==> src/rtl/display_scan_ctrl_if.sv <==
// Scan controller bus: enable/load/digit data in, decoder code and anodes out.
// The master side drives the digits; the controller is the slave.
interface display_scan_ctrl_if #(
  parameter int NUM_DIGITS = 4
);
  logic                    en;
  logic                    load;
  logic [4*NUM_DIGITS-1:0] digits_in;
  logic [3:0]              bcd_out;
  logic [NUM_DIGITS-1:0]   anode_n;
  logic                    frame_done;

  modport master (
    output en, load, digits_in,
    input  bcd_out, anode_n, frame_done
  );

  modport slave (
    input  en, load, digits_in,
    output bcd_out, anode_n, frame_done
  );
endinterface

==> src/rtl/display_scan_ctrl.sv <==
// Multiplexed 7-seg scan controller with blanking gap and double buffering.
// Optional build macro: LEADING_ZERO_BLANK_EN (suppress leading zero digits).
module display_scan_ctrl #(
  parameter int NUM_DIGITS   = 4,
  parameter int REFRESH_DIV  = 50000,
  parameter int BLANK_CYCLES = 16
) (
  input logic clk,
  input logic reset,
  display_scan_ctrl_if.slave bus
);

  localparam int CMAX = (REFRESH_DIV > BLANK_CYCLES) ?
                        REFRESH_DIV : BLANK_CYCLES;
  localparam int CW = $clog2(CMAX + 1);
  localparam int IW = $clog2(NUM_DIGITS);
  localparam int DW = 4 * NUM_DIGITS;
  localparam logic [CW-1:0] R_TC = CW'(REFRESH_DIV - 1);
  localparam logic [CW-1:0] B_TC =
    CW'((BLANK_CYCLES > 0) ? BLANK_CYCLES - 1 : 0);
  localparam logic [IW-1:0] LAST = IW'(NUM_DIGITS - 1);
  localparam bit NOBLANK = (BLANK_CYCLES == 0);

  typedef enum logic [1:0] {
    IDLE,
    BLANK,
    SHOW
  } state_t;

  state_t                state_q, state_d;
  logic [IW-1:0]         idx_q, idx_d;
  logic [CW-1:0]         cnt_q, cnt_d;
  logic [DW-1:0]         staging_q, staging_d;
  logic [DW-1:0]         shadow_q, shadow_d;
  logic                  pending_q, pending_d;
  logic [NUM_DIGITS-1:0] anode_q, anode_d;
  logic [3:0]            bcd_q, bcd_d;
  logic                  fd_q, fd_d;
  logic                  wrap;
  logic [NUM_DIGITS-1:0] lz;

  always_ff @(posedge clk) begin
    if (reset) begin
      state_q   <= IDLE;
      idx_q     <= '0;
      cnt_q     <= '0;
      staging_q <= '0;
      shadow_q  <= '0;
      pending_q <= 1'b0;
      anode_q   <= '1;
      bcd_q     <= 4'hF;
      fd_q      <= 1'b0;
    end else begin
      state_q   <= state_d;
      idx_q     <= idx_d;
      cnt_q     <= cnt_d;
      staging_q <= staging_d;
      shadow_q  <= shadow_d;
      pending_q <= pending_d;
      anode_q   <= anode_d;
      bcd_q     <= bcd_d;
      fd_q      <= fd_d;
    end
  end

  always_comb begin
    state_d   = state_q;
    idx_d     = idx_q;
    cnt_d     = cnt_q;
    staging_d = staging_q;
    shadow_d  = shadow_q;
    pending_d = pending_q;
    fd_d      = 1'b0;
    wrap      = 1'b0;

    if (bus.load) begin
      staging_d = bus.digits_in;
      pending_d = 1'b1;
    end

    if (!bus.en) begin
      state_d = IDLE;
      idx_d   = '0;
      cnt_d   = '0;
    end else begin
      unique case (state_q)
        IDLE: begin
          idx_d   = '0;
          cnt_d   = '0;
          state_d = NOBLANK ? SHOW : BLANK;
        end
        BLANK: begin
          if (cnt_q == B_TC) begin
            cnt_d   = '0;
            state_d = SHOW;
          end else begin
            cnt_d = cnt_q + CW'(1);
          end
        end
        SHOW: begin
          if (cnt_q == R_TC) begin
            cnt_d   = '0;
            state_d = NOBLANK ? SHOW : BLANK;
            if (idx_q == LAST) begin
              idx_d = '0;
              wrap  = 1'b1;
              fd_d  = 1'b1;
            end else begin
              idx_d = idx_q + IW'(1);
            end
          end else begin
            cnt_d = cnt_q + CW'(1);
          end
        end
        default: state_d = IDLE;
      endcase
    end

    // A load landing on the wrap edge bypasses staging.
    if (wrap) begin
      if (bus.load) begin
        shadow_d  = bus.digits_in;
        pending_d = 1'b0;
      end else if (pending_q) begin
        shadow_d  = staging_q;
        pending_d = 1'b0;
      end
    end
  end

  always_comb begin
    lz = '0;
`ifdef LEADING_ZERO_BLANK_EN
    begin : lzb
      logic hz;
      hz = 1'b1;
      for (int i = NUM_DIGITS - 1; i > 0; i--) begin
        hz    = hz & (shadow_d[4*i +: 4] == 4'h0);
        lz[i] = hz;
      end
    end
`endif
  end

  always_comb begin
    anode_d = '1;
    bcd_d   = 4'hF;
    if (state_d == SHOW && !lz[idx_d]) begin
      anode_d[idx_d] = 1'b0;
      bcd_d          = shadow_d[{idx_d, 2'b00} +: 4];
    end
  end

  assign bus.anode_n    = anode_q;
  assign bus.bcd_out    = bcd_q;
  assign bus.frame_done = fd_q;

endmodule

==> src/flat_wrapper.sv <==
// flat-port wrapper written by rule: the top's interface ports become plain ports
module display_scan_ctrl_flat 
#(
  parameter int NUM_DIGITS   = 4,
  parameter int REFRESH_DIV  = 50000,
  parameter int BLANK_CYCLES = 16
)
  (clk, reset, bus_en, bus_load, bus_digits_in, bus_bcd_out, bus_anode_n, bus_frame_done);
  display_scan_ctrl_if #(.NUM_DIGITS(NUM_DIGITS)) bus_i ();
  input logic clk;
  input logic reset;
  input wire logic [$bits(bus_i.en)-1:0] bus_en;
  input wire logic [$bits(bus_i.load)-1:0] bus_load;
  input wire logic [$bits(bus_i.digits_in)-1:0] bus_digits_in;
  output wire logic [$bits(bus_i.bcd_out)-1:0] bus_bcd_out;
  output wire logic [$bits(bus_i.anode_n)-1:0] bus_anode_n;
  output wire logic [$bits(bus_i.frame_done)-1:0] bus_frame_done;
  assign bus_i.en = bus_en;
  assign bus_i.load = bus_load;
  assign bus_i.digits_in = bus_digits_in;
  assign bus_bcd_out = bus_i.bcd_out;
  assign bus_anode_n = bus_i.anode_n;
  assign bus_frame_done = bus_i.frame_done;
  display_scan_ctrl #(.NUM_DIGITS(NUM_DIGITS), .REFRESH_DIV(REFRESH_DIV), .BLANK_CYCLES(BLANK_CYCLES)) u_core (.clk(clk), .reset(reset), .bus(bus_i));
endmodule
==> config.mk <==
export PLATFORM = asap7
export DESIGN_NAME = display_scan_ctrl_flat
export DESIGN_NICKNAME = d
export VERILOG_FILES = /design/src/rtl/display_scan_ctrl_if.sv /design/src/rtl/display_scan_ctrl.sv /design/src/flat_wrapper.sv
export SDC_FILE = /design/constraint.sdc
export NUM_CORES = 1
export LEC_CHECK = 0
export ABC_AREA = 0
export BUFFER_PORTS_ARGS = -buffer_cell BUFx2_ASAP7_75t_R
export CAP_MARGIN = 0
export CORE_ASPECT_RATIO = 1.2
export CORE_MARGIN = 1
export CORE_UTILIZATION = 35
export CORNER = BC
export CTS_CLUSTER_SIZE = 30
export DETAILED_ROUTE_END_ITERATION = 10
export GPL_ROUTABILITY_DRIVEN = 0
export PLACE_DENSITY_LB_ADDON = 0.25
export SETUP_SLACK_MARGIN = 10.0
export SKIP_CTS_REPAIR_TIMING = 1
export SYNTH_ARGS = -nofsm -noshare
export SYNTH_HDL_FRONTEND = slang
export SYNTH_SLANG_ARGS = --single-unit
==> constraint.sdc <==
# times in ps, capacitances in fF
create_clock -name clk -period 320 [get_ports clk]
set_input_delay 80 -clock clk [delete_from_list [all_inputs] [get_ports clk]]
set_output_delay 80 -clock clk [all_outputs]
set_load 1 [all_outputs]
After elaboration in Yosys (flattened, before gate mapping)
Cells that the tools add are included.
{ "totals": {"ff_bits": 62, "latchBits": 0, "mem_bits_rw": 0, "rom_bits": 0, "in_bits": 20, "n_memories": 0} }
{ "classes": {"add_sub_neg": 2, "multipliers": 0, "n_div": 0, "order_cmp": 2, "n_eq_ne": 6, "shift": 1, "muxes": 26, "n_bitwise": 3, "reduce_logical": 7} }
{ "ops": {"columns": ["operator", "count"], "rows": [
  ["16-bit two-way mux", 5],
  ["16-bit one-hot mux with 3 select lines", 1],
  ["16-bit by 1-bit adder with 16-bit output (second input constant)", 1],
  ["16-bit equality test (second input constant)", 1],
  ["16-bit by 4-bit equality test with 1-bit output (second input constant)", 1],
  ["16-bit by 5-bit indexed part select with 4-bit output", 1],
  ["2-bit two-way mux", 6],
  ["1-bit two-way mux", 10],
  ["2-bit equality test (second input constant)", 3],
  ["2-bit one-hot mux with 3 select lines", 1],
  ["4-bit NOT", 1],
  ["2-bit one-hot mux with 2 select lines", 1],
  ["2-bit OR reduction", 2],
  ["2-bit by 3-bit < comparator with 1-bit output (second input constant)", 1],
  ["3-bit nonzero test", 1],
  ["2-bit by 1-bit adder with 2-bit output (second input constant)", 1],
  ["1-bit binary-select mux with 2-bit select", 1],
  ["1-bit demux with 2-bit select", 1],
  ["2-bit by 1-bit equality test with 1-bit output (second input constant)", 1],
  ["2-bit by 1-bit greater-or-equal comparator with 1-bit output (second input constant)", 1],
  ["1-bit logical AND", 2],
  ["2-bit zero test", 1],
  ["1-bit NOT", 2],
  ["1-bit zero test", 1]
]} }

Depth between registers and ports, before layout
Gate-level depths: netlist (run 1).
{ "logic_depth": {"word_depth": 11, "depth_mapped": 10, "ltp_nobuf": 7} }

Least setup slack after synthesis (run 1)
Ideal clock, no wire load.
{ "synth_timing": {"kind": "register to register", "start": "register u_core.cnt_q[0]", "end": "register u_core.bcd_q[2], in the netlist u_core.bus.bcd_out[2]", "setup_time_ps": 14.9, "arrival_time_ps": 236.5, "required_ps": 305.1, "setup_slack_ps": 68.6, "stages_incl_launch_ff": 11, "path_buffers": 4, "path_cell_list": "DFFHQNx1 > BUFx6f > OR4x1 > OR5x1 > BUFx3 > OR5x1 > BUFx6f > BUFx12f > NAND2x2 > AND4x1 > OR4x2"} }
{ "synth_via": {"elab_chain_len": 10} }
{ "synth_lines": {"columns": ["element", "line_no", "rtl"], "rows": [
  ["start, declared", "display_scan_ctrl.sv:32", "logic [CW-1:0] cnt_q, cnt_d;"],
  ["start signal, assigned", "display_scan_ctrl.sv:56", "cnt_q <= cnt_d;"],
  ["16-bit equality test", "display_scan_ctrl.sv:101", "if (cnt_q == R_TC) begin"],
  ["2-bit two-way mux", "display_scan_ctrl.sv:101", null],
  ["2-bit one-hot mux with 2 select lines", "display_scan_ctrl.sv:86", "unique case (state_q)"],
  ["2-bit two-way mux", "display_scan_ctrl.sv:81", "if (!bus.en) begin"],
  ["1-bit binary-select mux with 2-bit select", "display_scan_ctrl.sv:148", "if (state_d == SHOW && !lz[idx_d]) begin"],
  ["1-bit two-way mux (implied by the code)", "display_scan_ctrl.sv:148", null],
  ["1-bit zero test", "display_scan_ctrl.sv:148", null],
  ["1-bit logical AND", "display_scan_ctrl.sv:148", null],
  ["1-bit NOT (no source line)", null, null],
  ["2-bit OR reduction (no source line)", null, null],
  ["end signal, assigned", "display_scan_ctrl.sv:51", "bcd_q <= 4'hF;"],
  ["end signal, assigned", "display_scan_ctrl.sv:61", "bcd_q <= bcd_d;"],
  ["end, declared", "display_scan_ctrl.sv:37", "logic [3:0] bcd_q, bcd_d;"]
]} }
Several ways; a longest one is shown, not always the timed one. The select of a mux whose other input is x is not followed.
A chain may end at the register's enable or synchronous reset.

Worst setup path in the final report (run 1)
{ "layout_timing": {"start": "register u_core.cnt_q[0]", "end": "register u_core.bcd_q[3], in the netlist u_core.bus.bcd_out[3]"} }
Same word-level chain as after synthesis.

==> results.json, run 1 <==
{
  "crit_start": "u_core.cnt_q[0]$_SDFFE_PP0P_",
  "p_leak_uw": 0.0292,
  "ios": 29,
  "coreArea_sq_um": 123,
  "hp-class": "flop to flop",
  "yosysTopAreaCellShare_pct": 41.1,
  "rows": 45,
  "path_cells": "OR4x1 -> OR5x1 -> OR5x1 -> BUFx3 -> NAND2x1 -> AND4x1 -> OR4x2",
  "n_fill_cell": 632,
  "path_class": "flop to flop",
  "post-place-ws_ps": 46.5,
  "grt_start_max_net_pins": 27,
  "portBuffers": 28,
  "netlist_area_sq_um": 44.0,
  "max_stage_delay_ps": 53,
  "hold_viol": 0,
  "grt_pass1_wl_um": 1300,
  "yosysTopAreaCell": "DFFHQNx1",
  "clkLatencyLatePin_ps": 46,
  "cts_made_buffers": 9,
  "syn_to_final_growth_pct": 12.7,
  "drive_above_1_share_pct": 25.4,
  "final_util_pct": 40.2,
  "status": "complete, no violations",
  "crit_path_frequent_cell": "OR5x1",
  "rsz0062_at_grt": "no",
  "grt_overflow": 0,
  "wl_m2_um": 308,
  "wl_m3_um": 407,
  "tns_ps": 0,
  "ant_nets": 0,
  "syn-num-nets": 346,
  "grt_pass1_vias": 2808,
  "synth_seq_cells": 62,
  "die_area_sq_um": 175,
  "worstSetupStartpointType": "flop",
  "ys_warn_count": 1,
  "avgRoutedWirePerCell_um": 1.75,
  "reg2reg_from": "u_core.cnt_q[0]$_SDFFE_PP0P_",
  "ys_types": 31,
  "r2r_setup_slack_ps": 47,
  "rr_worst_depth": 7,
  "cp-end-kind": "flop",
  "drtPass1Iterations": 2,
  "power_density_nw_per_um2": 12200,
  "vias_per_cell": 6.36,
  "setup_viol": 0,
  "cts_tree": "built",
  "cts_sinks": 62,
  "worstPathMaxFanout": 16,
  "post-route-period-util_pct": 85.2,
  "dr_wl_m4_um": 42,
  "crit_required_ps": 359,
  "chipWidth_um": 12.2,
  "netlist_top_cells_area": "DFFHQNx1 (41%), NAND2x1 (11%), OAI21x1 (6.6%), AND3x1 (6.4%), NOR2x1 (4.0%)",
  "worst_slack_ps": 47.3,
  "ys.flop_type": "DFFHQNx1",
  "register_area_sq_um": 18.1,
  "synth_async_sr_flop_share_pct": 0,
  "ir_drop_v": 0.00539,
  "cap_violations": 0,
  "syn_inst": 326,
  "htreeDepth": 3,
  "final_max_slew_viol_count": 0,
  "slew_headroom_pct": 73.6,
  "yosysSeqAreaShare_pct": 41.1,
  "root_buffer": "BUFx4",
  "clockBufferDepth": 2,
  "vias": 2850,
  "avgSynthCellArea_sq_um": 0.135,
  "fmax_mhz": 3670,
  "grtUsageTotal_pct": 5.77,
  "drtIter0Drc": 36,
  "layout_min_cycle_time_ps": 273,
  "dp_hpwl_um": 589,
  "chipHeight_um": 14.3,
  "skew_ps": 2.80,
  "multi_input_area_sq_um": 23.2,
  "clk_pin_slew_ps": 17,
  "arrival_ps": 312,
  "reg2reg_to": "u_core.bus.bcd_out[3]$_SDFF_PP1_",
  "cpMaxStageDelayCell": "DFFHQNx1",
  "num_antenna_cells": 0,
  "drc": 0,
  "drt_wl_total_um": 783,
  "initial_core_util_pct": 35.6,
  "worstMarginPinSlew_ps": 84.4,
  "worstSetupEndpoint": "u_core.bus.bcd_out[3]$_SDFF_PP1_",
  "final_net_count": 373
}
worst min path at each step:
| stage | startpoint | to | slack [ps] | depth (start not counted) |
|---|---|---|---|---|
| 5_1_grt | u_core.staging_q[10]$_SDFFE_PP0P_ | u_core.staging_q[10]$_SDFFE_PP0P_ | 45 | 3 |
| 2_1_floorplan | u_core.staging_q[0]$_SDFFE_PP0P_ | u_core.staging_q[0]$_SDFFE_PP0P_ | 41 | 3 |
| 3_5_place_dp | u_core.staging_q[14]$_SDFFE_PP0P_ | u_core.staging_q[14]$_SDFFE_PP0P_ | 43 | 3 |
| 4_1_cts | u_core.staging_q[14]$_SDFFE_PP0P_ | u_core.staging_q[14]$_SDFFE_PP0P_ | 43 | 3 |
| 6_report | u_core.staging_q[10]$_SDFFE_PP0P_ | u_core.staging_q[10]$_SDFFE_PP0P_ | 43 | 3 |
| 3_3_place_gp | u_core.staging_q[14]$_SDFFE_PP0P_ | u_core.staging_q[14]$_SDFFE_PP0P_ | 42 | 3 |
power breakdown:
group	leakage [uW]	switching (uW)	total, uW	internal [uW]
Combinational	0.0177	24.6	39.1	14.5
Clock	0.00170	116	263	147
Sequential	0.00981	3.34	300	297
worst max-delay path, delay by kind of cell (launching register included):
family	cells	cell delay (ps)
and+or+nand+nor	6	179
buffers and inverters	1	27
DFF	1	53
cells in the mapped netlist, types with 3 or more instances:
cell type	n
OR3x1	10
NAND3x1	3
OR4x1	5
NAND2x1	54
BUFx2	14
OR5x1	7
INVx1	19
AO31x2	4
OR4x2	4
AO21x1	5
OA211x2	4
AND3x1	32
NOR2x1	20
AND2x2	11
OR2x2	7
AOI211x1	9
OAI21x1	25
DFFHQNx1	62
AND4x1	12
AND5x1	3
cell families (layout without fill, tap and decap cells):
| group | Yosys count | count (layout) | synth area share, % |
|---|---|---|---|
| AOI/OAI and AO/OA | 51 | 51 | 15.5 |
| xor gates and xnor gates | 3 | 3 | 1.09 |
| buffers and inverters | 39 | 71 | 6.00 |
| DFF | 62 | 62 | 41.1 |
| and+or+nand+nor | 171 | 171 | 36.3 |
metrics by stage:
stage / total power, uW / hold WS, ps / instances / area, sq um
floorplan: 341 / 41.3 / 326 / 44.0
global placement: 350 / 42.1 / 432 / 47.5
detailed placement: 350 / 42.5 / 432 / 47.5
CTS: 606 / 42.9 / 448 / 49.5
global route: 616 / 44.5 / 448 / 49.5
finish: 602 / 42.7 / 448 / 49.5
metal layers:
metal / share of wire (%) / track usage [%]
M3: 52 / 12.0
M4: 5.4 / 1.81
M6: 0 / 0
M5: 3.2 / 2.19
M2: 39 / 11.9
M7: 0 / 0
cell type report:
type,instances,share of cell area (%)
clock buffer,13,3.59
tap,90,5.30
sequential,62,36.5
inverter,20,1.80
clock inverter,3,0.530
multi-input combinational,225,46.9
timing repair buffer,35,5.36
state kept, by name, summed over array words and instances (netlist names), 2 cells and up:
signal,count
u_core.staging_q,16
u_core.bus.anode_n,4
u_core.bus.bcd_out,4
u_core.idx_q,2
u_core.cnt_q,16
u_core.shadow_q,16
u_core.state_q,2
cell usage in the layout, fill, tap and decap left out, types with 2 or more instances in the layout:
cell type  count
AO21x1         5
OR4x2          4
OR5x1          7
XOR2x2         2
NAND2x1       54
BUFx2         29
DFFHQNx1      62
OR3x1         10
OR2x2          7
INVx3          2
BUFx3          7
AOI211x1       9
BUFx4          9
NOR2x1        20
AND2x2        11
OAI21x1       25
OA21x2         2
OA211x2        4
NAND3x1        3
AND3x1        32
AND5x1         3
AO31x2         4
AND4x1        12
OR4x1          5
NAND2x2        2
INVx1         19
(Power assumes the default switching activity.)
==> inputs of run 2 (changes only) <==
- CORE_UTILIZATION: 35 -> 50
==> run 2 against run 1 <==
Against the previous run: clock power shrank 30%; utilization grew 16 points; non-clock buffer count shrank 2; total power shrank 13%; cell area shrank 2.7%; critical path type unchanged; largest power group unchanged.
==> results.json, run 2 (same netlist as run 1, synthesis figures left out) <==
{
  "chipWidth_um": 10.6,
  "crit_path_frequent_cell": "OR5x1",
  "hp-class": "flop to flop",
  "rr_worst_depth": 7,
  "vias_per_cell": 6.77,
  "finalInstanceArea_sq_um": 48.2,
  "hp-start": "u_core.staging_q[11]$_SDFFE_PP0P_",
  "clk_pin_slew_ps": 22,
  "vias": 2906,
  "cts_sinks": 62,
  "rows": 37,
  "use_m4_pct": 1.69,
  "syn_to_final_growth_pct": 9.62,
  "skew_ps": 3.57,
  "tns_ps": 0,
  "worstHoldEndpoint": "u_core.staging_q[11]$_SDFFE_PP0P_",
  "slew_headroom_pct": 71.0,
  "final_cell_mix": "DFFHQNx1 (62), NAND2x1 (54), BUFx2 (40)",
  "path_class": "flop to flop",
  "root_buffer": "BUFx2",
  "path_cells": "OR4x1 -> OR5x1 -> OR5x1 -> BUFx3 -> NAND2x1 -> AND4x1 -> OR4x2",
  "layoutNonFillerInstCount": 429,
  "coreArea_sq_um": 85.2,
  "placed_area_sq_um": 46.8,
  "post-place-ws_ps": 46.0,
  "dp_hpwl_um": 549,
  "worstMarginPinSlew_ps": 92.7,
  "portBuffers": 28,
  "cap_violations": 0,
  "fmax_mhz": 3620,
  "rsz0062_at_grt": "no",
  "die_area_sq_um": 130,
  "crit_family": "simple AND/OR/NAND/NOR gates",
  "worstPathMaxFanout": 16,
  "num_antenna_cells": 0,
  "grt-busiest-layer": "M3",
  "r2r_setup_slack_ps": 44,
  "post-route-period-util_pct": 86.3,
  "reg_top3": "u_core.cnt_q (16), u_core.shadow_q (16), u_core.staging_q (16)",
  "htreeDepth": 3,
  "layout_min_cycle_time_ps": 276,
  "drtIter0Drc": 82,
  "drc": 0,
  "path_buf_inv": 1,
  "reg2reg_from": "u_core.cnt_q[0]$_SDFFE_PP0P_",
  "cts_made_buffers": 9,
  "worst_slack_ps": 43.9,
  "final_common_cell": "DFFHQNx1",
  "cts_tree": "built",
  "setup_viol": 0,
  "final_max_slew_viol_count": 0,
  "ios": 29,
  "hold_viol": 0,
  "ir_drop_v": 0.00227,
  "clockBufferDepth": 2,
  "final_net_count": 371,
  "holdPathStages": 3,
  "chipHeight_um": 12.3,
  "power_density_nw_per_um2": 10900,
  "grt_overflow": 0,
  "finalPower_uw": 523,
  "arrival_ps": 315,
  "max_stage_delay_ps": 55,
  "status": "complete, no violations",
  "reg2reg_to": "u_core.bus.bcd_out[3]$_SDFF_PP1_",
  "grt_start_max_net_pins": 33,
  "grt.m3_usage_pct": 15.7,
  "grt_pass1_vias": 2775,
  "crit_required_ps": 358,
  "grt.m2_usage_pct": 15.5,
  "grt_pass1_wl_um": 1240,
  "worstSetupStartpointType": "flop",
  "ant_nets": 0,
  "initial_core_util_pct": 51.6,
  "p_leak_uw": 0.0283,
  "clkLatencyLatePin_ps": 46,
  "cp-end-kind": "flop",
  "drive_above_1_share_pct": 24.8,
  "cpMaxStageDelayCell": "DFFHQNx1",
  "drtPass1Iterations": 2,
  "avgRoutedWirePerCell_um": 1.76,
  "grtUsageTotal_pct": 7.59,
  "post-place-cells": 414,
  "drt_wl_total_um": 756
}
run 2: area by class of cell:
class                   instances  area (sq um)
flip-flops and latches         62          18.1
fillers                       473          37.0
repair buffers                 33          2.48
multi-input cells             225          23.2
well taps                      74          2.16
clock buffers                  15          1.34
inverters                      20         0.889
run 2: worst max-delay path by stage:
stage / start / end / slack, ps / cells after the start
6_report: u_core.cnt_q[0]$_SDFFE_PP0P_ / u_core.bus.bcd_out[3]$_SDFF_PP1_ / 44 / 7
5_1_grt: u_core.cnt_q[0]$_SDFFE_PP0P_ / u_core.bus.bcd_out[3]$_SDFF_PP1_ / 38 / 7
4_1_cts: u_core.cnt_q[0]$_SDFFE_PP0P_ / u_core.bus.bcd_out[3]$_SDFF_PP1_ / 48 / 7
3_5_place_dp: u_core.cnt_q[0]$_SDFFE_PP0P_ / u_core.bus.bcd_out[1]$_SDFF_PP1_ / 46 / 7
3_3_place_gp: u_core.cnt_q[0]$_SDFFE_PP0P_ / u_core.bus.bcd_out[3]$_SDFF_PP1_ / 51 / 7
2_1_floorplan: u_core.cnt_q[0]$_SDFFE_PP0P_ / u_core.bus.bcd_out[2]$_SDFF_PP1_ / 69 / 10
run 2: through the flow:
stage	util [%]	hold WS, ps
floorplan	-	41.3
global placement	55.0	42.1
detailed placement	55.0	42.4
CTS	56.5	42.8
global route	56.5	44.7
finish	56.5	42.8
run 2: power by group:
| group | switching, uW | internal [uW] | leakage (uW) | total [uW] |
|---|---|---|---|---|
| clock | 100 | 84.8 | 0.000924 | 185 |
| sequential | 3.36 | 296 | 0.00981 | 299 |
| combinational | 24.6 | 14.3 | 0.0175 | 38.9 |
| total | 128 | 395 | 0.0283 | 523 |
run 2: worst reg2reg max path, stage delays in order (launching register included):
cell,delay (ps)
DFFHQNx1,55
OR4x1,40
OR5x1,50
OR5x1,36
BUFx3,28
NAND2x1,23
AND4x1,24
OR4x2,14
run 2: layer usage:
layer  share of wire, %  routed length [um]
M2                   39                 294
M7                    0                   0
M5                  4.5                  34
M6                    0                   0
M3                   52                 391
M4                  4.6                  35
==> inputs of run 3 (changes only) <==
- CELL_PAD_IN_SITES_DETAIL_PLACEMENT: default -> 1
- CELL_PAD_IN_SITES_GLOBAL_PLACEMENT: default -> 2
- CORE_UTILIZATION: 50 -> 40
==> run 3 against run 2 <==
Against the previous run: worst hold slack improved by 0.088 ps; critical path type unchanged; cell count up 2.6%; clock power is 17% higher; largest power group unchanged; routed wire length is 11% higher.
==> results.json, run 3 (same netlist as run 1, synthesis figures left out) <==
{
  "status": "complete, no violations",
  "vias_per_cell": 6.36,
  "grt_pass1_wl_um": 1380,
  "portBuffers": 28,
  "cts_made_buffers": 9,
  "rows": 42,
  "setup_viol": 0,
  "n_fill_cell": 715,
  "final_common_cell": "DFFHQNx1",
  "rsz0062_at_grt": "no",
  "clkLatencyLatePin_ps": 46,
  "drc": 0,
  "holdPathStages": 3,
  "worstPathMaxFanout": 16,
  "layout_min_cycle_time_ps": 273,
  "clk_pin_slew_ps": 16,
  "dr_wl_m4_um": 25,
  "crit_required_ps": 358,
  "ios": 29,
  "reg2reg_to": "u_core.bus.bcd_out[3]$_SDFF_PP1_",
  "power_density_nw_per_um2": 11400,
  "wl_m3_um": 459,
  "cap_violations": 0,
  "drive_above_1_share_pct": 25.0,
  "avgRoutedWirePerCell_um": 1.90,
  "drtPass1Iterations": 4,
  "drtIter0Drc": 108,
  "wl_m2_um": 320,
  "hp-start": "u_core.staging_q[3]$_SDFFE_PP0P_",
  "tns_ps": 0,
  "final_max_slew_viol_count": 0,
  "register_area_sq_um": 18.1,
  "finalInstanceArea_sq_um": 48.8,
  "slew_headroom_pct": 71.2,
  "chipWidth_um": 11.6,
  "path_class": "flop to flop",
  "num_antenna_cells": 0,
  "reg_top3": "u_core.cnt_q (16), u_core.shadow_q (16), u_core.staging_q (16)",
  "reg2reg_from": "u_core.cnt_q[0]$_SDFFE_PP0P_",
  "r2r_setup_slack_ps": 47,
  "drt_wl_total_um": 838,
  "final_cell_mix": "DFFHQNx1 (62), NAND2x1 (54), BUFx2 (33)",
  "dp_hpwl_um": 621,
  "die_area_sq_um": 156,
  "hp-class": "flop to flop",
  "grt_overflow": 0,
  "cts_sinks": 62,
  "placed_area_sq_um": 47.1,
  "coreArea_sq_um": 108,
  "chipHeight_um": 13.5,
  "multi_input_area_sq_um": 23.2,
  "grt_pass1_vias": 2845,
  "ir_drop_v": 0.00278,
  "post-route-period-util_pct": 85.2,
  "worstHoldEndpoint": "u_core.staging_q[3]$_SDFFE_PP0P_",
  "ant_nets": 0,
  "worstMarginPinSlew_ps": 92.2,
  "vias": 2799,
  "root_buffer": "BUFx4",
  "arrival_ps": 311,
  "grtUsageTotal_pct": 7.02,
  "cp-end-kind": "flop",
  "cts_tree": "built",
  "syn_to_final_growth_pct": 10.9,
  "worstSetupStartpointType": "flop",
  "p_leak_uw": 0.0286,
  "initial_core_util_pct": 40.8,
  "grt_start_max_net_pins": 33,
  "rr_worst_depth": 7,
  "hold_viol": 0,
  "htreeDepth": 3,
  "final_net_count": 371,
  "clockBufferDepth": 2,
  "skew_ps": 2.79,
  "fmax_mhz": 3670
}
-- run 3: changes by cell type in the layout (fill, tap and decap cells not counted) --
cell    change
BUFx4       +9
BUFx2       -7
BUFx4f      -1
-- run 3: critical path, stage by stage (launching register included) --
cell and delay, ps:
DFFHQNx1 53, OR4x1 39, OR5x1 50, OR5x1 35
BUFx3 28, NAND2x1 17, AND4x1 24, OR4x2 14
-- run 3: layout make-up --
| type | instances | area share (%) |
|---|---|---|
| clock buffer | 16 | 3.35 |
| inverter | 20 | 1.82 |
| multi-input combinational | 225 | 47.7 |
| sequential | 62 | 37.1 |
| tap | 84 | 5.02 |
| timing repair buffer | 33 | 5.08 |
-- run 3: report_power, final --
group          switching, uW  leakage (uW)  total, uW  internal, uW
logic                   24.9        0.0175       39.2          14.3
registers               3.40       0.00981        301           297
clock network            102       0.00122        217           115
total                    130        0.0286        557           427
-- run 3: how the worst max path moves through the flow --
stage	start	to	slack [ps]	cells after the start
5_1_grt	u_core.cnt_q[0]$_SDFFE_PP0P_	u_core.bus.bcd_out[1]$_SDFF_PP1_	40	7
4_1_cts	u_core.cnt_q[0]$_SDFFE_PP0P_	u_core.bus.bcd_out[0]$_SDFF_PP1_	49	7
3_5_place_dp	u_core.cnt_q[0]$_SDFFE_PP0P_	u_core.bus.bcd_out[0]$_SDFF_PP1_	45	7
2_1_floorplan	u_core.cnt_q[0]$_SDFFE_PP0P_	u_core.bus.bcd_out[2]$_SDFF_PP1_	69	10
6_report	u_core.cnt_q[0]$_SDFFE_PP0P_	u_core.bus.bcd_out[3]$_SDFF_PP1_	47	7
3_3_place_gp	u_core.cnt_q[0]$_SDFFE_PP0P_	u_core.bus.bcd_out[1]$_SDFF_PP1_	48	6
-- run 3: stage by stage --
step                cells  hold slack [ps]  util, %  power (uW)  setup WS [ps]
floorplan             326             41.3        -         341           68.6
global placement      424             42.0     43.7         350           47.7
detailed placement    424             42.6     43.7         350           45.1
CTS                   440             43.2     45.3         560           48.6
global route          440             44.3     45.3         572           40.2
finish                440             42.9     45.3         557           47.4
-- run 3: per-layer routing --
layer	up-vias	track usage [%]	share of wire (%)
M7	-	0	0
M1	1181	-	-
M5	0	3.14	3.8
M4	31	1.55	3.0
M6	0	0	0
M2	1512	13.7	38
M3	75	15.6	55
